This run uses the IHP SG13G2 PDK with a modified .lib file. The gates' delay, capacitance and power values were changed, so the results differ from those of the original IHP SG13G2. The other PDK files (.lef, .gds, wire RC) are unchanged.

[config.mk]
export PLATFORM = ihp-sg13g2
export DESIGN_NAME = pe_accumulator
export DESIGN_NICKNAME = d
export VERILOG_FILES = /design/src/rtl/pe_pkg.sv /design/src/rtl/pe_sat_add.sv /design/src/rtl/pe_accumulator.sv
export SDC_FILE = /design/constraint.sdc
export NUM_CORES = 1
export LEC_CHECK = 0
export BUFFER_PORTS_ARGS = -buffer_cell sg13g2_buf_2
export CAP_MARGIN = 0
export CORE_ASPECT_RATIO = 1.4
export CORE_MARGIN = 18
export CORE_UTILIZATION = 64
export DETAILED_ROUTE_END_ITERATION = 7
export GPL_TIMING_DRIVEN = 1
export LIB_FILES = /design/modified/sg13g2_stdcell_typ_1p20V_25C.lib
export PLACE_DENSITY = 0.92
export RECOVER_POWER = 100
export SLEW_MARGIN = 10
export SYNTH_ARGS = -nofsm -noshare
export SYNTH_HDL_FRONTEND = slang
export SYNTH_HIERARCHICAL = 1
export SYNTH_SLANG_ARGS = --single-unit
[constraint.sdc]
create_clock -name clk -period 4.62 [get_ports clk]
set_input_delay 0.462 -clock clk [delete_from_list [all_inputs] [get_ports clk]]
set_output_delay 0.462 -clock clk [all_outputs]
set_load 0.05 [all_outputs]
[src/rtl/pe_pkg.sv]
// Shared constants and FSM state type for the bit-shift PE datapath.
package pe_pkg;
    localparam int PE_OUT_W    = 19;
    localparam int PE_ACC_W    = 24;
    localparam int KERNEL_TAPS = 9;

    typedef enum logic [1:0] {
        IDLE  = 2'd0,
        ACCUM = 2'd1,
        HOLD  = 2'd2
    } state_t;
endpackage

[src/rtl/pe_sat_add.sv]
// Combinational two's-complement adder that clips to the W-bit range
// and flags when clipping happened.
module pe_sat_add #(
    parameter int W = 24
) (
    input  logic [W-1:0] a,
    input  logic [W-1:0] b,
    output logic [W-1:0] sum,
    output logic         ovf
);
    logic [W-1:0] raw;

    assign raw = a + b;
    // Overflow only when both operands share a sign that the result lost.
    assign ovf = (a[W-1] == b[W-1]) && (raw[W-1] != a[W-1]);
    assign sum = !ovf ? raw :
                 a[W-1] ? {1'b1, {(W-1){1'b0}}} : {1'b0, {(W-1){1'b1}}};
endmodule

[src/rtl/pe_accumulator.sv]
// Sums TAPS signed PE products into one saturated partial sum and hands it
// downstream over valid/ready. Define PE_ACC_RELU_EN to clamp negative results to 0.
//
// Handshake: a product moves on a rising edge where i_valid && o_ready && !i_clear;
// a result moves on a rising edge where o_valid && i_ready. o_ready depends only on
// registered state, never on i_valid or i_ready.
module pe_accumulator
    import pe_pkg::*;
#(
    parameter int IN_W  = PE_OUT_W,
    parameter int ACC_W = PE_ACC_W,
    parameter int TAPS  = KERNEL_TAPS
) (
    input  logic             clk,
    input  logic             rst,
    input  logic             i_valid,
    input  logic [IN_W-1:0]  i_calculated,
    output logic             o_ready,
    input  logic             i_clear,
    output logic             o_valid,
    input  logic             i_ready,
    output logic [ACC_W-1:0] o_sum,
    output logic             o_sat,
    output logic [1:0]       dbg_state
);
    localparam int CNT_W = 8;

    state_t           state;
    logic [ACC_W-1:0] acc;
    logic [CNT_W-1:0] cnt;
    logic             sticky;

    logic [ACC_W-1:0] in_ext;
    logic [ACC_W-1:0] add_sum;
    logic             add_ovf;
    logic [ACC_W-1:0] final_sum;
    logic             accept;
    logic             last;

    assign in_ext    = {{(ACC_W-IN_W){i_calculated[IN_W-1]}}, i_calculated};
    assign o_ready   = (state != HOLD);
    assign accept    = i_valid && o_ready && !i_clear;
    assign last      = (cnt == CNT_W'(TAPS - 1));
    assign dbg_state = state;

    // acc is held at zero outside ACCUM, so the first product lands unchanged.
    pe_sat_add #(.W(ACC_W)) u_add (
        .a   (acc),
        .b   (in_ext),
        .sum (add_sum),
        .ovf (add_ovf)
    );

`ifdef PE_ACC_RELU_EN
    assign final_sum = add_sum[ACC_W-1] ? '0 : add_sum;
`else
    assign final_sum = add_sum;
`endif

    always_ff @(posedge clk or negedge rst) begin
        if (!rst) begin
            state   <= IDLE;
            acc     <= '0;
            cnt     <= '0;
            sticky  <= 1'b0;
            o_valid <= 1'b0;
            o_sum   <= '0;
            o_sat   <= 1'b0;
        end else begin
            case (state)
                IDLE, ACCUM: begin
                    if (i_clear) begin
                        state  <= IDLE;
                        acc    <= '0;
                        cnt    <= '0;
                        sticky <= 1'b0;
                    end else if (accept) begin
                        if (last) begin
                            o_sum   <= final_sum;
                            o_sat   <= sticky | add_ovf;
                            o_valid <= 1'b1;
                            state   <= HOLD;
                        end else begin
                            acc    <= add_sum;
                            cnt    <= cnt + 8'd1;
                            sticky <= sticky | add_ovf;
                            state  <= ACCUM;
                        end
                    end
                end
                HOLD: begin
                    if (i_clear || i_ready) begin
                        state   <= IDLE;
                        acc     <= '0;
                        cnt     <= '0;
                        sticky  <= 1'b0;
                        o_valid <= 1'b0;
                    end
                    // A flush throws the result away rather than leaving it on the bus.
                    if (i_clear) begin
                        o_sum <= '0;
                        o_sat <= 1'b0;
                    end
                end
                default: state <= IDLE;
            endcase
        end
    end
endmodule
[ihp-sg13g2_excerpts/config.mk]
# Some lines of ihp-sg13g2/config.mk
# A value set with ?= is a default, which the design's own settings replace.
export DONT_USE_CELLS += \
sg13g2_lgcp_1 \
sg13g2_sighold \
sg13g2_slgcp_1 \
sg13g2_dfrbp_2
export IO_PLACER_V ?= Metal2
export IO_PLACER_H ?= Metal3
export CORE_MARGIN ?= 17.5
export PLACE_DENSITY ?= 0.65
export MIN_ROUTING_LAYER    ?= Metal2
export MAX_ROUTING_LAYER    ?= Metal5
[ihp-sg13g2_excerpts/tech.lef]
# Some lines of ihp-sg13g2/lef/sg13g2_tech.lef
LAYER Metal1
  TYPE ROUTING ;
  DIRECTION HORIZONTAL ;
  PITCH 0.42 ;
  WIDTH 0.16 ;
END Metal1
LAYER Metal2
  TYPE ROUTING ;
  DIRECTION VERTICAL ;
  PITCH 0.48 ;
  WIDTH 0.20 ;
END Metal2
LAYER Metal3
  TYPE ROUTING ;
  DIRECTION HORIZONTAL ;
  PITCH 0.42 ;
  WIDTH 0.20 ;
END Metal3
LAYER Metal4
  TYPE ROUTING ;
  DIRECTION VERTICAL ;
  PITCH 0.48 ;
  WIDTH 0.20 ;
END Metal4
LAYER Metal5
  TYPE ROUTING ;
  DIRECTION HORIZONTAL ;
  PITCH 0.42 ;
  WIDTH 0.20 ;
END Metal5
# Some lines of ihp-sg13g2/lef/sg13g2_stdcell.lef
SITE CoreSite
  CLASS CORE ;
  SIZE 0.48 BY 3.78 ;
END CoreSite
[ihp-sg13g2_excerpts/setRC.tcl]
# Some lines of ihp-sg13g2/setRC.tcl
# Resistance in kohm and capacitance in pF, per um of wire. Final timing uses extracted values instead.
set_layer_rc -layer Metal2 -resistance 2.53519E-03 -capacitance 1.69121E-04
set_layer_rc -layer Metal3 -resistance 1.54329E-03 -capacitance 1.82832E-04
set_layer_rc -layer Metal4 -resistance 6.31424E-04 -capacitance 1.66454E-04
set_layer_rc -layer Metal5 -resistance 6.84051E-04 -capacitance 8.57431E-05
set_wire_rc -signal -resistance 2.07259E-03 -capacitance 1.73072E-04
set_wire_rc -clock -resistance 2.48603E-03 -capacitance 1.44812E-04
[ihp-sg13g2_excerpts/modified/cells.lib]
/* modified .lib: these are not the original PDK's values */
/* Excerpt of the modified library that the flow read. It holds, for a selection of cell families,
   the type with the most total area after synthesis (run 1). It also covers part of the worst setup
   path after layout (run 1). Some of that path's arcs have their delay table, with only the index
   points near the path's slews and loads. Where several tables fit an arc's edges, the slowest sets
   its delay; tables that set no delay on this path are left out. Further tables are examples, with
   their first few index points only. Everything else is left out. */
/* /design/modified/sg13g2_stdcell_typ_1p20V_25C.lib (modified) */
library (sg13g2_stdcell_typ_1p20V_25C) {
  delay_model : table_lookup;
  capacitive_load_unit (1,pf);
  leakage_power_unit : "1pW";
  time_unit : "1ns";
  voltage_unit : "1V";
  nom_voltage : 1.2;
  power_lut_template (POWER_7x7ds1) {
    variable_1 : input_transition_time;
    variable_2 : total_output_net_capacitance;
  }
  lu_table_template (TIMING_DELAY_7x7ds1) {
    variable_1 : input_net_transition;
    variable_2 : total_output_net_capacitance;
  }
  power_lut_template (passive_POWER_7x1ds1) {
    variable_1 : input_transition_time;
  }
  cell (sg13g2_a21oi_1) {
    area : 9.072;
    cell_leakage_power : 153.399;
    pin (Y) {
      direction : "output";
      function : "!((A1*A2)+B1)";
      max_capacitance : 0.3;
      timing () {
        related_pin : "A2";
        timing_sense : negative_unate;
        timing_type : combinational;
        cell_fall (TIMING_DELAY_7x7ds1) {
          index_1 ("0.0186, 0.0966");
          index_2 ("0.001, 0.0234, 0.039");
          values ( \
            "0.0424146, 0.134096, 0.196185", \
            "0.0703494, 0.170316, 0.23292" \
          );
        }
      }
    }
    pin (A1) {
      direction : "input";
      capacitance : 0.00352629;
    }
    pin (A2) {
      direction : "input";
      capacitance : 0.0035679;
    }
    pin (B1) {
      direction : "input";
      capacitance : 0.0033676;
    }
  }
  cell (sg13g2_and2_1) {
    area : 9.072;
    cell_leakage_power : 180.269;
    pin (X) {
      direction : "output";
      function : "(A*B)";
      max_capacitance : 0.3;
      timing () {
        related_pin : "A";
        timing_sense : positive_unate;
        timing_type : combinational;
        cell_rise (TIMING_DELAY_7x7ds1) {
          index_1 ("0.0186, 0.0966, 0.174");
          index_2 ("0.001, 0.0234");
          values ( \
            "0.0404415, 0.0824", \
            "0.0600772, 0.102629", \
            "0.0729627, 0.116019" \
          );
        }
      }
    }
    pin (A) {
      direction : "input";
      capacitance : 0.00345788;
    }
    pin (B) {
      direction : "input";
      capacitance : 0.00344912;
    }
  }
  cell (sg13g2_buf_1) {
    area : 7.2576;
    cell_leakage_power : 186.436;
    pin (X) {
      direction : "output";
      function : "A";
      max_capacitance : 0.3;
      timing () {
        related_pin : "A";
        timing_sense : positive_unate;
        timing_type : combinational;
        cell_fall (TIMING_DELAY_7x7ds1) {
          index_1 ("0.0966, 0.174");
          index_2 ("0.001, 0.0234, 0.039, 0.0648");
          values ( \
            "0.0880457, 0.1464, 0.182398, 0.241561", \
            "0.108584, 0.168368, 0.204478, 0.263798" \
          );
        }
      }
    }
    pin (A) {
      direction : "input";
      capacitance : 0.00321401;
    }
  }
  cell (sg13g2_dfrbpq_1) {
    area : 48.9888;
    cell_leakage_power : 530.937;
    pin (Q) {
      direction : "output";
      function : "IQ";
      max_capacitance : 0.3;
      timing () {
        related_pin : "CLK";
        timing_sense : non_unate;
        timing_type : rising_edge;
        cell_rise (TIMING_DELAY_7x7ds1) {
          index_1 ("0.0186, 0.0966");
          index_2 ("0.0234, 0.039");
          values ( \
            "0.152874, 0.182762", \
            "0.179194, 0.209162" \
          );
        }
      }
    }
    pin (CLK) {
      direction : "input";
      capacitance : 0.00329592;
      internal_power () {
        rise_power (passive_POWER_7x1ds1) {
          index_1 ("0.0186, 0.0966");
          values ( \
            "0.0153551, 0.0148181" \
          );
        }
      }
    }
    pin (D) {
      direction : "input";
      capacitance : 0.00168935;
    }
    pin (RESET_B) {
      direction : "input";
      capacitance : 0.00605313;
    }
    ff (IQ,IQN) {
      clear : "RESET_B'";
      clocked_on : "CLK";
      next_state : "D";
    }
  }
  cell (sg13g2_inv_1) {
    area : 5.4432;
    cell_leakage_power : 60.4831;
    pin (Y) {
      direction : "output";
      function : "!(A)";
      max_capacitance : 0.3;
      timing () {
        related_pin : "A";
        timing_sense : negative_unate;
        timing_type : combinational;
        cell_rise (TIMING_DELAY_7x7ds1) {
          index_1 ("0.0186, 0.0966");
          index_2 ("0.001, 0.0234");
          values ( \
            "0.0123388, 0.0509381", \
            "0.0239, 0.0764274" \
          );
        }
      }
    }
    pin (A) {
      direction : "input";
      capacitance : 0.00301082;
    }
  }
  cell (sg13g2_mux2_1) {
    area : 18.144;
    cell_leakage_power : 327.631;
    pin (X) {
      direction : "output";
      function : "(!S*A0)+(S*A1)";
      max_capacitance : 0.3;
      timing () {
        related_pin : "A0";
        timing_sense : positive_unate;
        timing_type : combinational;
        cell_rise (TIMING_DELAY_7x7ds1) {
          index_1 ("0.0186, 0.0966");
          index_2 ("0.001, 0.0234");
          values ( \
            "0.055989, 0.106037", \
            "0.081157, 0.13144" \
          );
        }
      }
    }
    pin (A0) {
      direction : "input";
      capacitance : 0.00272494;
    }
    pin (A1) {
      direction : "input";
      capacitance : 0.00282692;
    }
    pin (S) {
      direction : "input";
      capacitance : 0.0049493;
    }
  }
  cell (sg13g2_nand3b_1) {
    area : 12.7008;
    cell_leakage_power : 208.512;
    pin (Y) {
      direction : "output";
      function : "!(!A_N*B*C)";
      max_capacitance : 0.3;
      timing () {
        related_pin : "C";
        timing_sense : negative_unate;
        timing_type : combinational;
        cell_fall (TIMING_DELAY_7x7ds1) {
          index_1 ("0.0966, 0.174");
          index_2 ("0.001, 0.0234");
          values ( \
            "0.082665, 0.220142", \
            "0.0988721, 0.245437" \
          );
        }
      }
    }
    pin (A_N) {
      direction : "input";
      capacitance : 0.002956;
    }
    pin (B) {
      direction : "input";
      capacitance : 0.00395421;
    }
    pin (C) {
      direction : "input";
      capacitance : 0.00397649;
    }
  }
  cell (sg13g2_nor2_1) {
    area : 7.2576;
    cell_leakage_power : 135.165;
    pin (Y) {
      direction : "output";
      function : "!(A+B)";
      max_capacitance : 0.3;
      timing () {
        related_pin : "A";
        timing_sense : negative_unate;
        timing_type : combinational;
        cell_rise (TIMING_DELAY_7x7ds1) {
          index_1 ("0.0186, 0.0966, 0.174");
          index_2 ("0.001, 0.0234, 0.039");
          values ( \
            "0.0331388, 0.136604, 0.20753", \
            "0.0518324, 0.161192, 0.232356", \
            "0.0619897, 0.182645, 0.254717" \
          );
        }
      }
    }
    pin (A) {
      direction : "input";
      capacitance : 0.0040441;
    }
    pin (B) {
      direction : "input";
      capacitance : 0.00388235;
    }
  }
  cell (sg13g2_o21ai_1) {
    area : 9.072;
    cell_leakage_power : 113.976;
    pin (Y) {
      direction : "output";
      function : "!((A1+A2)*B1)";
      max_capacitance : 0.3;
      timing () {
        related_pin : "B1";
        timing_sense : negative_unate;
        timing_type : combinational;
        when : "(!A1 * A2)";
        cell_rise (TIMING_DELAY_7x7ds1) {
          index_1 ("0.0186, 0.0966, 0.174");
          index_2 ("0.001, 0.0234");
          values ( \
            "0.0159889, 0.0633564", \
            "0.0304951, 0.0898262", \
            "0.0381325, 0.111905" \
          );
        }
      }
      internal_power () {
        related_pin : "B1";
        rise_power (POWER_7x7ds1) {
          index_1 ("0.0186, 0.0966, 0.174");
          index_2 ("0.001, 0.0234");
          values ( \
            "0.00188149, 0.00245205", \
            "0.0017111, 0.00218983", \
            "0.00187584, 0.00202912" \
          );
        }
      }
    }
    pin (A1) {
      direction : "input";
      capacitance : 0.00370871;
    }
    pin (A2) {
      direction : "input";
      capacitance : 0.00367466;
    }
    pin (B1) {
      direction : "input";
      capacitance : 0.00353059;
    }
  }
  cell (sg13g2_or2_1) {
    area : 9.072;
    cell_leakage_power : 163.151;
    pin (X) {
      direction : "output";
      function : "(A+B)";
      max_capacitance : 0.3;
      timing () {
        related_pin : "A";
        timing_sense : positive_unate;
        timing_type : combinational;
        cell_fall (TIMING_DELAY_7x7ds1) {
          index_1 ("0.0966, 0.174");
          index_2 ("0.0234, 0.039");
          values ( \
            "0.200687, 0.239271", \
            "0.22443, 0.263311" \
          );
        }
      }
    }
    pin (A) {
      direction : "input";
      capacitance : 0.00357969;
    }
    pin (B) {
      direction : "input";
      capacitance : 0.00333082;
    }
  }
  cell (sg13g2_xnor2_1) {
    area : 14.5152;
    cell_leakage_power : 183.081;
    pin (Y) {
      direction : "output";
      function : "!(A^B)";
      max_capacitance : 0.3;
      timing () {
        related_pin : "A";
        timing_sense : non_unate;
        timing_type : combinational;
        cell_rise (TIMING_DELAY_7x7ds1) {
          index_1 ("0.0186, 0.0966");
          index_2 ("0.001, 0.0234, 0.039");
          values ( \
            "0.0543961, 0.186415, 0.276347", \
            "0.0819378, 0.218583, 0.308879" \
          );
        }
      }
      internal_power () {
        related_pin : "B";
        rise_power (POWER_7x7ds1) {
          index_1 ("0.0186, 0.0966");
          index_2 ("0.001, 0.0234");
          values ( \
            "0.00668191, 0.00665414", \
            "0.00639867, 0.0065311" \
          );
        }
      }
    }
    pin (A) {
      direction : "input";
      capacitance : 0.00764563;
    }
    pin (B) {
      direction : "input";
      capacitance : 0.0069201;
    }
  }
}
(results with the modified .lib)
== Word level (Yosys, flattened, before mapping) ==
Cells that the tools add are included.

* Output and inout bits: 29
* Input bits: 24
* Flip-flop bits (word level): 61

* Equality and inequality tests: 13
* Add/sub/neg operators: 2
* Bitwise operators: 1
* Multiplexer cells: 36
* Reductions and logical operators: 12

{| class="wikitable"
|+ Operators by type and width
! kind !! count
|-
| 24-bit two-way mux || 10
|-
| 24-bit one-hot mux with 2 select lines || 2
|-
| 8-bit two-way mux || 4
|-
| 24-bit adder || 1
|-
| 8-bit one-hot mux with 2 select lines || 1
|-
| 2-bit inequality test (second input constant) || 6
|-
| 1-bit two-way mux || 11
|-
| 5-bit AND reduction || 2
|-
| 8-bit by 1-bit adder with 8-bit output (second input constant) || 1
|-
| 8-bit by 4-bit equality test with 1-bit output (second input constant) || 1
|-
| 2-bit two-way mux || 4
|-
| 3-bit inequality test (second input constant) || 2
|-
| 1-bit one-hot mux with 2 select lines || 3
|-
| 2-bit one-hot mux with 2 select lines || 1
|-
| 4-bit AND reduction || 1
|-
| 1-bit logical AND || 3
|-
| 2-bit by 1-bit equality test with 1-bit output (second input constant) || 1
|-
| 2-bit equality test (second input constant) || 1
|-
| 2-bit zero test || 1
|-
| 2-bit AND reduction || 1
|-
| 2-bit nonzero test || 1
|-
| 2-bit OR reduction || 1
|-
| 1-bit equality test || 1
|-
| 1-bit zero test || 1
|-
| 3 further kinds || 3
|}

== Logic depth before layout (Yosys ltp) ==
Gate-level depths: netlist (run 1).

* Word-level depth: 8
* Depth in mapped cells: 15
* Depth with buffers taken out: 12

== By module ==
Netlist (run 1), hierarchy kept.

{| class="wikitable"
|+ Modules (own cells, without submodules)
! module !! area an instance (µm²) !! instances !! seq. area each (µm²) !! cells an instance
|-
| pe_accumulator || 5029.4 || 1 || 2988.3 || 289
|-
| pe_sat_add || 2427.5 || 1 || 0.0 || 237
|}

== Worst setup path before layout (run 1) ==
Ideal clock, no wire load.

* Kind: input -> register
* Start: in i_calculated[0]
* End: reg sticky
* Slack: 2.203 ns
* Data arrival time: 2.328 ns
* Stages: 14
* Path buffers: 2
* Data required time: 4.531 ns
* Path through: nand3_1 a221oi_1 or3_1 a21oi_2 o21ai_1 a221oi_1 or3_2 a21o_1 buf_4 or2_1 buf_4 nand2_1 nand3b_1 a22oi_1

* Longest elaborated chain between the ends: 8

{| class="wikitable"
|+ Ends and longest elaborated chain
! element !! line !! source
|-
| start: declaration || pe_accumulator.sv:17 || <nowiki>input logic [IN_W-1:0] i_calculated,</nowiki>
|-
| 24-bit adder || pe_sat_add.sv:13 || <nowiki>assign raw = a + b;</nowiki>
|-
| 1-bit inequality test || pe_sat_add.sv:15 || <nowiki>assign ovf = (a[W-1] == b[W-1]) && (raw[W-1] != a[W-1]);</nowiki>
|-
| 1-bit logical AND || pe_sat_add.sv:15 ||
|-
| net add_ovf || pe_accumulator.sv:35 || <nowiki>logic add_ovf;</nowiki>
|-
| 1-bit bitwise OR || pe_accumulator.sv:86 || <nowiki>sticky <= sticky | add_ovf;</nowiki>
|-
| 1-bit two-way mux || pe_accumulator.sv:78 || <nowiki>if (last) begin</nowiki>
|-
| 1-bit two-way mux || pe_accumulator.sv:77 || <nowiki>end else if (accept) begin</nowiki>
|-
| 1-bit two-way mux || pe_accumulator.sv:72 || <nowiki>if (i_clear) begin</nowiki>
|-
| 1-bit one-hot mux with 2 select lines || pe_accumulator.sv:70 || <nowiki>case (state)</nowiki>
|-
| end signal: assignment || pe_accumulator.sv:86 ||
|-
| end: declaration || pe_accumulator.sv:31 || <nowiki>logic sticky;</nowiki>
|}

The timed path passes the listed nets, and every way through them passes these cells. The select of a mux whose other input is x is not followed.
A chain may end at the register's enable or synchronous reset.

== Worst setup path in the final report (run 1) ==
* Start: reg acc[0]
* End: reg acc[8]

* Longest elaborated chain between the ends: 8

{| class="wikitable"
|+ Ends and longest elaborated chain
! element !! line !! source
|-
| start: declaration || pe_accumulator.sv:29 || <nowiki>logic [ACC_W-1:0] acc;</nowiki>
|-
| start signal: assignment || pe_accumulator.sv:84 || <nowiki>acc <= add_sum;</nowiki>
|-
| 24-bit adder * || pe_sat_add.sv:13 ||
|-
| 1-bit inequality test || pe_sat_add.sv:15 ||
|-
| 1-bit logical AND || pe_sat_add.sv:15 ||
|-
| 24-bit two-way mux * || pe_sat_add.sv:16 || <nowiki>assign sum = !ovf ? raw :</nowiki>
|-
| net add_sum[8] || pe_accumulator.sv:34 || <nowiki>logic [ACC_W-1:0] add_sum;</nowiki>
|-
| 24-bit two-way mux * || pe_accumulator.sv:78 ||
|-
| 24-bit two-way mux * || pe_accumulator.sv:77 ||
|-
| 24-bit two-way mux * || pe_accumulator.sv:72 ||
|-
| 24-bit one-hot mux with 2 select lines * || pe_accumulator.sv:70 ||
|}

Mark *: on every way through the listed nets, which the timed path passes. The rest lies on a longest branch. The select of a mux whose other input is x is not followed.

== Cells and area after synthesis (run 1), for the excerpt's cell types ==
{| class="wikitable"
|+ Cells by type
! cell type !! count !! area of all instances (µm²)
|-
| dfrbpq_1 || 61 || 2988.3
|-
| o21ai_1 || 98 || 889.1
|-
| xnor2_1 || 36 || 522.5
|-
| nand3b_1 || 29 || 368.3
|-
| a21oi_1 || 29 || 263.1
|-
| nor2_1 || 31 || 225.0
|-
| inv_1 || 41 || 223.2
|-
| and2_1 || 13 || 117.9
|-
| buf_1 || 16 || 116.1
|-
| or2_1 || 8 || 72.6
|-
| mux2_1 || 2 || 36.3
|-
| other types (20) || 162 || 1634.5
|-
| all cells || 526 || 7456.9
|}

== Worst setup path after layout (run 1), arc by arc ==
Extracted parasitics: loads include the wires, and delays are computed at the effective capacitance, not at the whole load.

* Kind: register -> register
* Clock arrival at the launching flip-flop: 0.4016 ns

{| class="wikitable"
|+ Arcs
! cell type !! pins !! edge in and out !! wire delay to the input (ns) !! input slew (ns) !! fanout !! load (pF) !! cell delay (ns)
|-
| dfrbpq_1 || CLK -> Q || rise -> rise || 0.0000 || 0.0393 || 5 || 0.0370 || 0.1854
|-
| nand3_1 || B -> Y || rise -> fall || 0.0008 || 0.1071 || 2 || 0.0076 || 0.1205
|-
| a221oi_1 || A2 -> Y || fall -> rise || 0.0000 || 0.0880 || 6 || 0.0339 || 0.4254
|-
| or3_1 || B -> X || rise -> rise || 0.0003 || 0.4574 || 1 || 0.0051 || 0.2124
|-
| a21oi_1 || A2 -> Y || rise -> fall || 0.0000 || 0.0474 || 2 || 0.0134 || 0.1050
|-
| o21ai_1 || A1 -> Y || fall -> rise || 0.0003 || 0.0918 || 6 || 0.0331 || 0.1953
|-
| a221oi_1 || A2 -> Y || rise -> fall || 0.0006 || 0.2122 || 1 || 0.0060 || 0.1430
|-
| or3_1 || A -> X || fall -> fall || 0.0001 || 0.0997 || 5 || 0.0271 || 0.2621
|-
| a21o_1 || A2 -> X || fall -> fall || 0.0002 || 0.1107 || 7 || 0.0322 || 0.2147
|-
| or2_1 || A -> X || fall -> fall || 0.0002 || 0.1074 || 7 || 0.0334 || 0.2285
|-
| buf_1 || A -> X || fall -> fall || 0.0000 || 0.1225 || 7 || 0.0337 || 0.1774
|-
| buf_1 || A -> X || fall -> fall || 0.0003 || 0.1137 || 8 || 0.0402 || 0.1891
|-
| o21ai_1 || B1 -> Y || fall -> rise || 0.0012 || 0.1336 || 2 || 0.0140 || 0.0724
|-
| nand3b_1 || C -> Y || rise -> fall || 0.0002 || 0.1051 || 1 || 0.0047 || 0.1076
|-
| o21ai_1 || B1 -> Y || fall -> rise || 0.0000 || 0.0766 || 1 || 0.0035 || 0.0329
|}

* Data arrival time: 3.0775 ns
* Data required time: 4.9347 ns
* Slack: 1.8571 ns

(results with the modified .lib)
==> out/qor.csv, run 1 <==
metric;value;unit
synth_area_leaders;dfrbpq_1 (40%), o21ai_1 (12%), xnor2_1 (7.0%);
rr_worst_depth;14;
p_total;0.00186;W
min_path_type;reg -> reg;
port_buffers;52;
clock-sinks;61;
synth.distinct_cells;31;
synthToLayoutAreaGrowth;12.4;%
outcome;finished, violations left;
wl;15400;um
dieWidth;127;um
postSynthCellCount;526;
startpoint_type;flop;
fillers;519;
worst-setup-path-type;reg -> reg;
period_needed;2.76;ns
min-delay-start;o_sum[4]$_DFFE_PN0P_;
grt_usage;10.8;%
root_buffer;buf_4;
p_per_area;222;mW/mm^2
route.detailed.drc;0;
p_leak;291;nW
end_kind;flop;
timing.final.hold_violations;0;
gr-total-overflow;0;
fin_hold_ws;0.210;ns
cts_post_setup_buffers_inserted;0;
syn_avg_cell_area;14.2;sq um
chipHeight;164;um
min_period_over_period;59.8;%
diodes;0;
worst_ep_required_time;4.93;ns
drv_cap;0;
rows;33;
clockBufferDepth;2;
ctsHoldBuffers;0;
rr_endpoint;acc[8]$_DFFE_PN0P_;
wl_per_cell;24.9;um
cts.clk_slew.worst_paths;0.04;ns
cts_tree;done;
yosys.area.top_type;dfrbpq_1;
synth-seq-area-share;40.1;%
crit_start;acc[0]$_DFFE_PN0P_;
worst-r2r-setup-slack;1.86;ns
viasPerCell;6.80;
grt_pass1_vias;3961;
drtIter0Drc;447;
cts_resized;0;
synthesis.area;0.00746;sq mm
arrival;3.08;ns
worstPathMaxFanout;8;
die_area;0.0208;sq mm
synth_top_area_share;40.1;%
hold_end;o_sum[4]$_DFFE_PN0P_;
antenna_found_initial;0;
initial_core_util;65.9;%
report.final.slew_viol_count;0;
clk_latency;0.40;ns
final.setup.tns;0;ns
violations;max-fanout violations;
nNetsFinal;642;
htreeDepth;4;
crit-reg2reg-launch;acc[0]$_DFFE_PN0P_;
dr.pass1.iters;5;
coreArea;0.0113;sq mm
drv_fanout;1;
slew_headroom;81.8;%
fin_skew;0.00561;ns
rsz0062_at_grt;false;
max_freq;362;MHz
ios;53;
grt_first_pass_wirelength;25100;um
grt_max_degree;17;
synth_warnings;4;
synth_nets;550;
ys_ff_latch;61;
setup_viol;0;
detailed_place_hpwl;11700;um
cts_buffers;17;
via_count;4209;
drive_gt1_share;6.79;%
tap_cells;0;
worst_pin_slew;0.457;ns
holdPathStages;2;
ant_nets;0;
ir_worst_vdd;0.00225;V
gp_congestion;0.486;
[area by class of cell]
class	instances	area [sq um]	share of cell area, %
sequential	61	2990	35.7
timing repair buffer	97	742	8.85
multi-input combinational	400	4010	47.8
inverter	41	223	2.66
clock buffer	20	419	5.00
[flip-flops by register name, summed over array words and instances (netlist names)]
register	count
o_sat	1
cnt	8
sticky	1
o_sum	24
acc	24
dbg_state	2
o_valid	1
[per-layer routing]
metal	wire (um)	vias up	share of wire, %	global-route usage, %
Metal1	-	2048	-	-
Metal2	8460	1893	55	32.1
Metal3	5590	268	36	13.2
Metal4	1340	0	8.7	0.458
Metal5	0	-	0	0
[how the worst max path moves through the flow]
stage / cells after the start / to / slack [ns]
6_report: 14 / acc[8]$_DFFE_PN0P_ / 1.86
5_1_grt: 14 / acc[8]$_DFFE_PN0P_ / 1.66
4_1_cts: 14 / acc[2]$_DFFE_PN0P_ / 1.93
3_5_place_dp: 15 / acc[8]$_DFFE_PN0P_ / 1.57
3_3_place_gp: 15 / acc[0]$_DFFE_PN0P_ / 1.72
2_1_floorplan: 14 / sticky$_DFFE_PN0P_ / 2.20
[cell usage in the layout, fill, tap and decap left out, types with 29 or more instances in the layout]
cell type,instances
nand3b_1,29
dfrbpq_1,61
nor2_1,31
nand2_1,46
a21oi_1,30
inv_1,41
xnor2_1,36
buf_1,76
nand3_1,35
o21ai_1,98
[Yosys cell counts, drive strengths merged]
cell     n
o21ai   98
dfrbpq  61
nand2   46
inv     41
xnor2   36
nand3   35
a21oi   31
nor2    31
nand3b  29
buf     24
a21o    18
and2    13
nor3     9
or2      8
a22oi    7
xor2     7
a221oi   6
nor2b    6
nand2b   5
or3      4
nor4     3
or4      3
and3     2
mux2     2
nand4    1
[cells by family after synthesis]
group / Yosys count / synth area share (%)
xor gates and xnor gates: 43 / 8.37
muxes: 2 / 0.487
and+or+nand+nor: 195 / 24.0
buffers and inverters: 65 / 5.94
DFF: 61 / 40.1
AOI/OAI and AO/OA: 160 / 21.1
[critical path, cell delays in order, from the launching register on]
cell and delay, ns:
dfrbpq_1 0.19, nand3_1 0.12, a221oi_1 0.43, or3_1 0.21, a21oi_1 0.11, o21ai_1 0.20
a221oi_1 0.14, or3_1 0.26, a21o_1 0.21, or2_1 0.23, buf_1 0.18, buf_1 0.19
o21ai_1 0.07, nand3b_1 0.11, o21ai_1 0.03
[per-stage QoR]
stage	worst slack [ns]	std cells	cell area [sq um]	utilization (%)
after global placement	1.72	599	8040	71.0
after global routing	1.66	619	8380	74.1
final	1.86	619	8380	74.1
after CTS	1.93	619	8460	74.7
after floorplan	2.20	526	7460	-
after detailed placement	1.57	599	8040	71.0
[report_power, final]
group | internal, W | total, W | switching (W)
clock network | 0.000307 | 0.000494 | 0.000186
registers | 0.00105 | 0.00109 | 0.0000338
logic | 0.0000995 | 0.000283 | 0.000183
No activity file was read; power rests on OpenSTA's default activity.
==> run 2: changes to the inputs <==
CORE_UTILIZATION = 54   (was 64)
PLACE_DENSITY = 0.83   (was 0.92)
clock period = 2.3 ns   (was 4.62 ns; I/O delays follow)
(results with the modified .lib)
==> out/qor.csv, run 2 (same netlist as run 1, synthesis figures left out) <==
metric;value;unit
cts.clk_slew.worst_paths;0.04;ns
diodes;0;
tap_cells;0;
arrival;2.47;ns
power_switching;0.000795;W
p_int;0.00294;W
ios;53;
coreArea;0.0135;sq mm
seqCellArea;0.00299;sq mm
final_common_cell;o21ai_1;
gr-total-overflow;0;
grt_first_pass_wirelength;24400;um
drive_gt1_share;7.36;%
gp_congestion;0.489;
rsz0062_at_grt;false;
grt_usage;8.93;%
ant_nets;0;
cts_buffers;17;
startpoint_type;flop;
clk_latency;0.40;ns
detailed_place_hpwl;11500;um
chipHeight;175;um
violations;max-fanout violations;
route.detailed.drc;0;
drv_fanout;1;
crit_chain;nand3_1 > a221oi_1 > or3_1 > a21oi_2 > o21ai_1 > a221oi_1 > or3_2 > a21o_1 > or2_1 > buf_2 > o21ai_1 > nand3b_1 > o21ai_1;
worst_pin_slew;0.549;ns
clock-sinks;61;
ir_worst_vdd;0.00485;V
worst_ep_required_time;2.61;ns
worstPathMaxFanout;8;
wl_per_cell;23.7;um
period_needed;2.16;ns
antenna_found_initial;0;
clockBufferDepth;2;
worst-setup-path-type;reg -> reg;
grt_max_degree;17;
root_buffer;buf_4;
multi_input_area;0.00402;sq mm
report.final.slew_viol_count;0;
p_comb_share;15.1;%
nNetsFinal;648;
swShare;21.3;%
wl;14800;um
min_path_type;in -> reg;
end_kind;flop;
crit_path_frequent_cell;o21ai_1;
grt_pass1_vias;3970;
p_per_area;442;mW/mm^2
dr.pass1.iters;4;
fin_hold_ws;0.0601;ns
synthToLayoutAreaGrowth;13.2;%
dieWidth;135;um
final.setup.tns;0;ns
cpPeakStageDelay;0.25;ns
pwr-share-seq;58.5;%
cts_tree;done;
timing.final.hold_violations;0;
die_area;0.0237;sq mm
outcome;finished, violations left;
initial_core_util;55.4;%
setup_viol;0;
fillers;716;
rows;36;
pre_cts_ws;0.0146;ns
drtIter0Drc;262;
power.share.clock;26.4;%
fin_skew;0.00424;ns
viasPerCell;6.47;
max_freq;463;MHz
layout_setup_ws;0.139;ns
drv_cap;0;
port_buffers;52;
htreeDepth;4;
reg.largest.list;acc: 24 flops, o_sum: 24 flops, cnt: 8 flops;
via_count;4042;
slowest_stage;or3_2;
min_period_over_period;94.0;%
layout_common_cells;o21ai_1 (98), buf_1 (79), dfrbpq_1 (61);
p_leak;449;nW
slew_headroom;78.1;%
-- run 2: cell types whose count changed in the layout (fill, tap and decap cells not counted), sizes merged --
cell         previous run  this run
buf                   117       122
dlygate4sd3             0         1
-- run 2: layout make-up --
| class | instances | area share, % |
|---|---|---|
| clock buffers | 20 | 4.96 |
| inverters | 41 | 2.64 |
| multi-input cells | 400 | 47.6 |
| flip-flops and latches | 61 | 35.4 |
| repair buffers | 103 | 9.45 |
-- run 2: power by group through the flow --
stage	registers (W)	clock network (W)	logic, W
4_1_cts	0.00218	0.000994	0.000560
2_1_floorplan	0.00220	0	0.000399
5_1_grt	0.00219	0.00105	0.000621
3_5_place_dp	0.00220	0	0.000550
3_3_place_gp	0.00220	0	0.000536
6_report	0.00218	0.000985	0.000564
-- run 2: worst paths after layout --
check	start	end	slack, ns	cells past startpoint
max	acc[0]$_DFFE_PN0P_	acc[10]$_DFFE_PN0P_	0.14	13
min	i_ready	dbg_state[1]$_DFFE_PN0P_	0.06	4
max reg2reg	acc[0]$_DFFE_PN0P_	acc[10]$_DFFE_PN0P_	0.14	13
min reg2reg	sticky$_DFFE_PN0P_	sticky$_DFFE_PN0P_	0.21	2
max in group asynchronous	rst	acc[17]$_DFFE_PN0P_	1.47	4
min in group asynchronous	rst	cnt[5]$_DFFE_PN0P_	0.13	1
-- run 2: what timing repair did --
item | CTS | global route
endpoints found under the setup margin | 0 | 13
gates resized for setup | 0 | 1
setup buffers | 0 | 0
hold endpoints to repair | 1 | 0
hold buffers | 1 | 0
-- run 2: metrics by stage --
| step | power [W] | util, % | cells | instance area, sq um |
|---|---|---|---|---|
| global route | 0.00386 | 62.8 | 625 | 8440 |
| detailed placement | 0.00275 | 60.0 | 604 | 8070 |
| finish | 0.00373 | 62.8 | 625 | 8440 |
| CTS | 0.00374 | 63.2 | 625 | 8510 |
| global placement | 0.00274 | 60.0 | 604 | 8070 |
| floorplan | 0.00260 | - | 526 | 7460 |
-- run 2: layer usage --
| metal | global-route usage, % | vias to the layer above | wire length, um |
|---|---|---|---|
| Metal2 | 24.9 | 1835 | 8450 |
| Metal5 | 0 | - | 0 |
| Metal1 | - | 2066 | - |
| Metal3 | 11.9 | 141 | 5660 |
| Metal4 | 0.289 | 0 | 696 |
-- run 2: critical path, delay by kind of cell, from the launching register on --
family	cells	cell delay, ns
simple gates	5	0.91
compound gates	7	0.79
flops	1	0.18
buf+inv	1	0.17
==> run 3: changes to the inputs <==
==> constraint.sdc (replaced) <==
create_clock -name clk -period 2.3 [get_ports clk]
set_input_delay 0.46 -clock clk [delete_from_list [all_inputs] [get_ports clk]]
set_output_delay 0.46 -clock clk [all_outputs]
set_load 0.05 [all_outputs]
(results with the modified .lib)
==> out/qor.csv, run 3 (same netlist as run 1, synthesis figures left out) <==
metric;value;unit
grt_first_pass_wirelength;24100;um
drv_cap;0;
rows;36;
clk_latency;0.41;ns
min_period_over_period;90.4;%
max_freq;481;MHz
wl_per_cell;23.9;um
slew_headroom;76.4;%
worst-setup-path-type;reg -> reg;
fin_skew;0.00964;ns
coreArea;0.0135;sq mm
gp_congestion;0.494;
p_int;0.00294;W
timing.final.hold_violations;0;
grt_usage;8.96;%
pwr-share-seq;58.6;%
antenna_found_initial;0;
worst_ep_required_time;2.62;ns
route.detailed.drc;0;
layout_common_cells;o21ai_1 (98), buf_1 (83), dfrbpq_1 (61);
power.share.clock;26.4;%
p_comb_share;15.1;%
fin_hold_ws;0.211;ns
worst_pin_slew;0.591;ns
ir_worst_vdd;0.00648;V
startpoint_type;flop;
grt_pass1_vias;3875;
utilization;62.7;%
cts_tree;done;
grt_max_degree;17;
dr.pass1.iters;4;
cts.clk_slew.worst_paths;0.04;ns
ios;53;
synthToLayoutAreaGrowth;13.2;%
wl;15000;um
initial_core_util;55.4;%
seqCellArea;0.00299;sq mm
clockBufferDepth;2;
p_leak;445;nW
cts_buffers;17;
detailed_place_hpwl;11800;um
report.final.slew_viol_count;0;
port_buffers;52;
die_area;0.0237;sq mm
final.setup.tns;0;ns
violations;max-fanout violations;
rsz0062_at_grt;false;
diodes;0;
p_per_area;441;mW/mm^2
viasPerCell;6.49;
swShare;21.1;%
multi_input_area;0.00401;sq mm
drv_fanout;1;
min_path_type;reg -> reg;
clock-sinks;61;
drive_gt1_share;7.02;%
worstPathMaxFanout;8;
via_count;4069;
outcome;finished, violations left;
power_switching;0.000784;W
end_kind;flop;
root_buffer;buf_4;
ant_nets;0;
final_common_cell;o21ai_1;
cts_resized;0;
htreeDepth;4;
chipHeight;175;um
nNetsFinal;650;
fillers;719;
reg.largest.list;acc: 24 flops, o_sum: 24 flops, cnt: 8 flops;
period_needed;2.08;ns
tap_cells;0;
ctsHoldBuffers;0;
drtIter0Drc;346;
dieWidth;135;um
cts_post_setup_buffers_inserted;0;
setup_viol;0;
gr-total-overflow;0;
arrival;2.40;ns
-- run 3: cell types whose count changed in the layout (fill, tap and decap cells not counted) --
cell / previous run / this run
a21oi_1: 29 / 30
a21oi_2: 2 / 1
buf_1: 79 / 83
buf_2: 26 / 25
dlygate4sd3_1: 1 / 0
-- run 3: final timing paths --
path / start / endpoint / slack, ns / cells after the start
max in group asynchronous: rst / o_sum[18]$_DFFE_PN0P_ / 1.23 / 4
min in group asynchronous: rst / o_sum[2]$_DFFE_PN0P_ / 0.35 / 1
hold reg to reg: o_sum[0]$_DFFE_PN0P_ / o_sum[0]$_DFFE_PN0P_ / 0.21 / 2
setup reg to reg: acc[0]$_DFFE_PN0P_ / acc[5]$_DFFE_PN0P_ / 0.22 / 13
hold / removal: o_sum[0]$_DFFE_PN0P_ / o_sum[0]$_DFFE_PN0P_ / 0.21 / 2
setup / recovery: acc[0]$_DFFE_PN0P_ / acc[5]$_DFFE_PN0P_ / 0.22 / 13
-- run 3: through the flow --
stage          instances  setup WS, ns  power (W)  area (sq um)
2_1_floorplan        526       -0.0764    0.00260          7470
3_3_place_gp         607        0.0518    0.00274          8110
3_5_place_dp         607       -0.0592    0.00276          8110
4_1_cts              627         0.285    0.00374          8530
5_1_grt              627         0.100    0.00384          8440
6_report             627         0.220    0.00372          8440
-- run 3: power groups by stage --
| stage | registers [W] | clock network (W) | logic [W] |
|---|---|---|---|
| detailed placement | 0.00220 | 0 | 0.000555 |
| finish | 0.00218 | 0.000981 | 0.000561 |
| global placement | 0.00220 | 0 | 0.000541 |
| CTS | 0.00218 | 0.000992 | 0.000563 |
| floorplan | 0.00220 | 0 | 0.000400 |
| global route | 0.00219 | 0.00104 | 0.000618 |
-- run 3: worst max-delay path, cell delays in order, from the launching register on --
cell      delay (ns)
dfrbpq_1        0.18
nand3_1         0.13
a221oi_1        0.20
or3_1           0.16
a21oi_1         0.12
o21ai_1         0.09
a221oi_1        0.10
or3_2           0.20
a21o_1          0.16
or2_1           0.23
buf_1           0.19
o21ai_1         0.07
nand3b_1        0.13
o21ai_1         0.03
-- run 3: per-layer routing --
layer,GRT usage [%],routed length (um)
Metal2,24.9,8590
Metal3,12.1,5700
Metal4,0.212,709
Metal5,0,0
-- run 3: final cells by class --
class	instances	share of cell area [%]
multi-input cells	400	47.5
inverters	41	2.64
clock buffers	20	4.96
flip-flops and latches	61	35.4
repair buffers	105	9.50
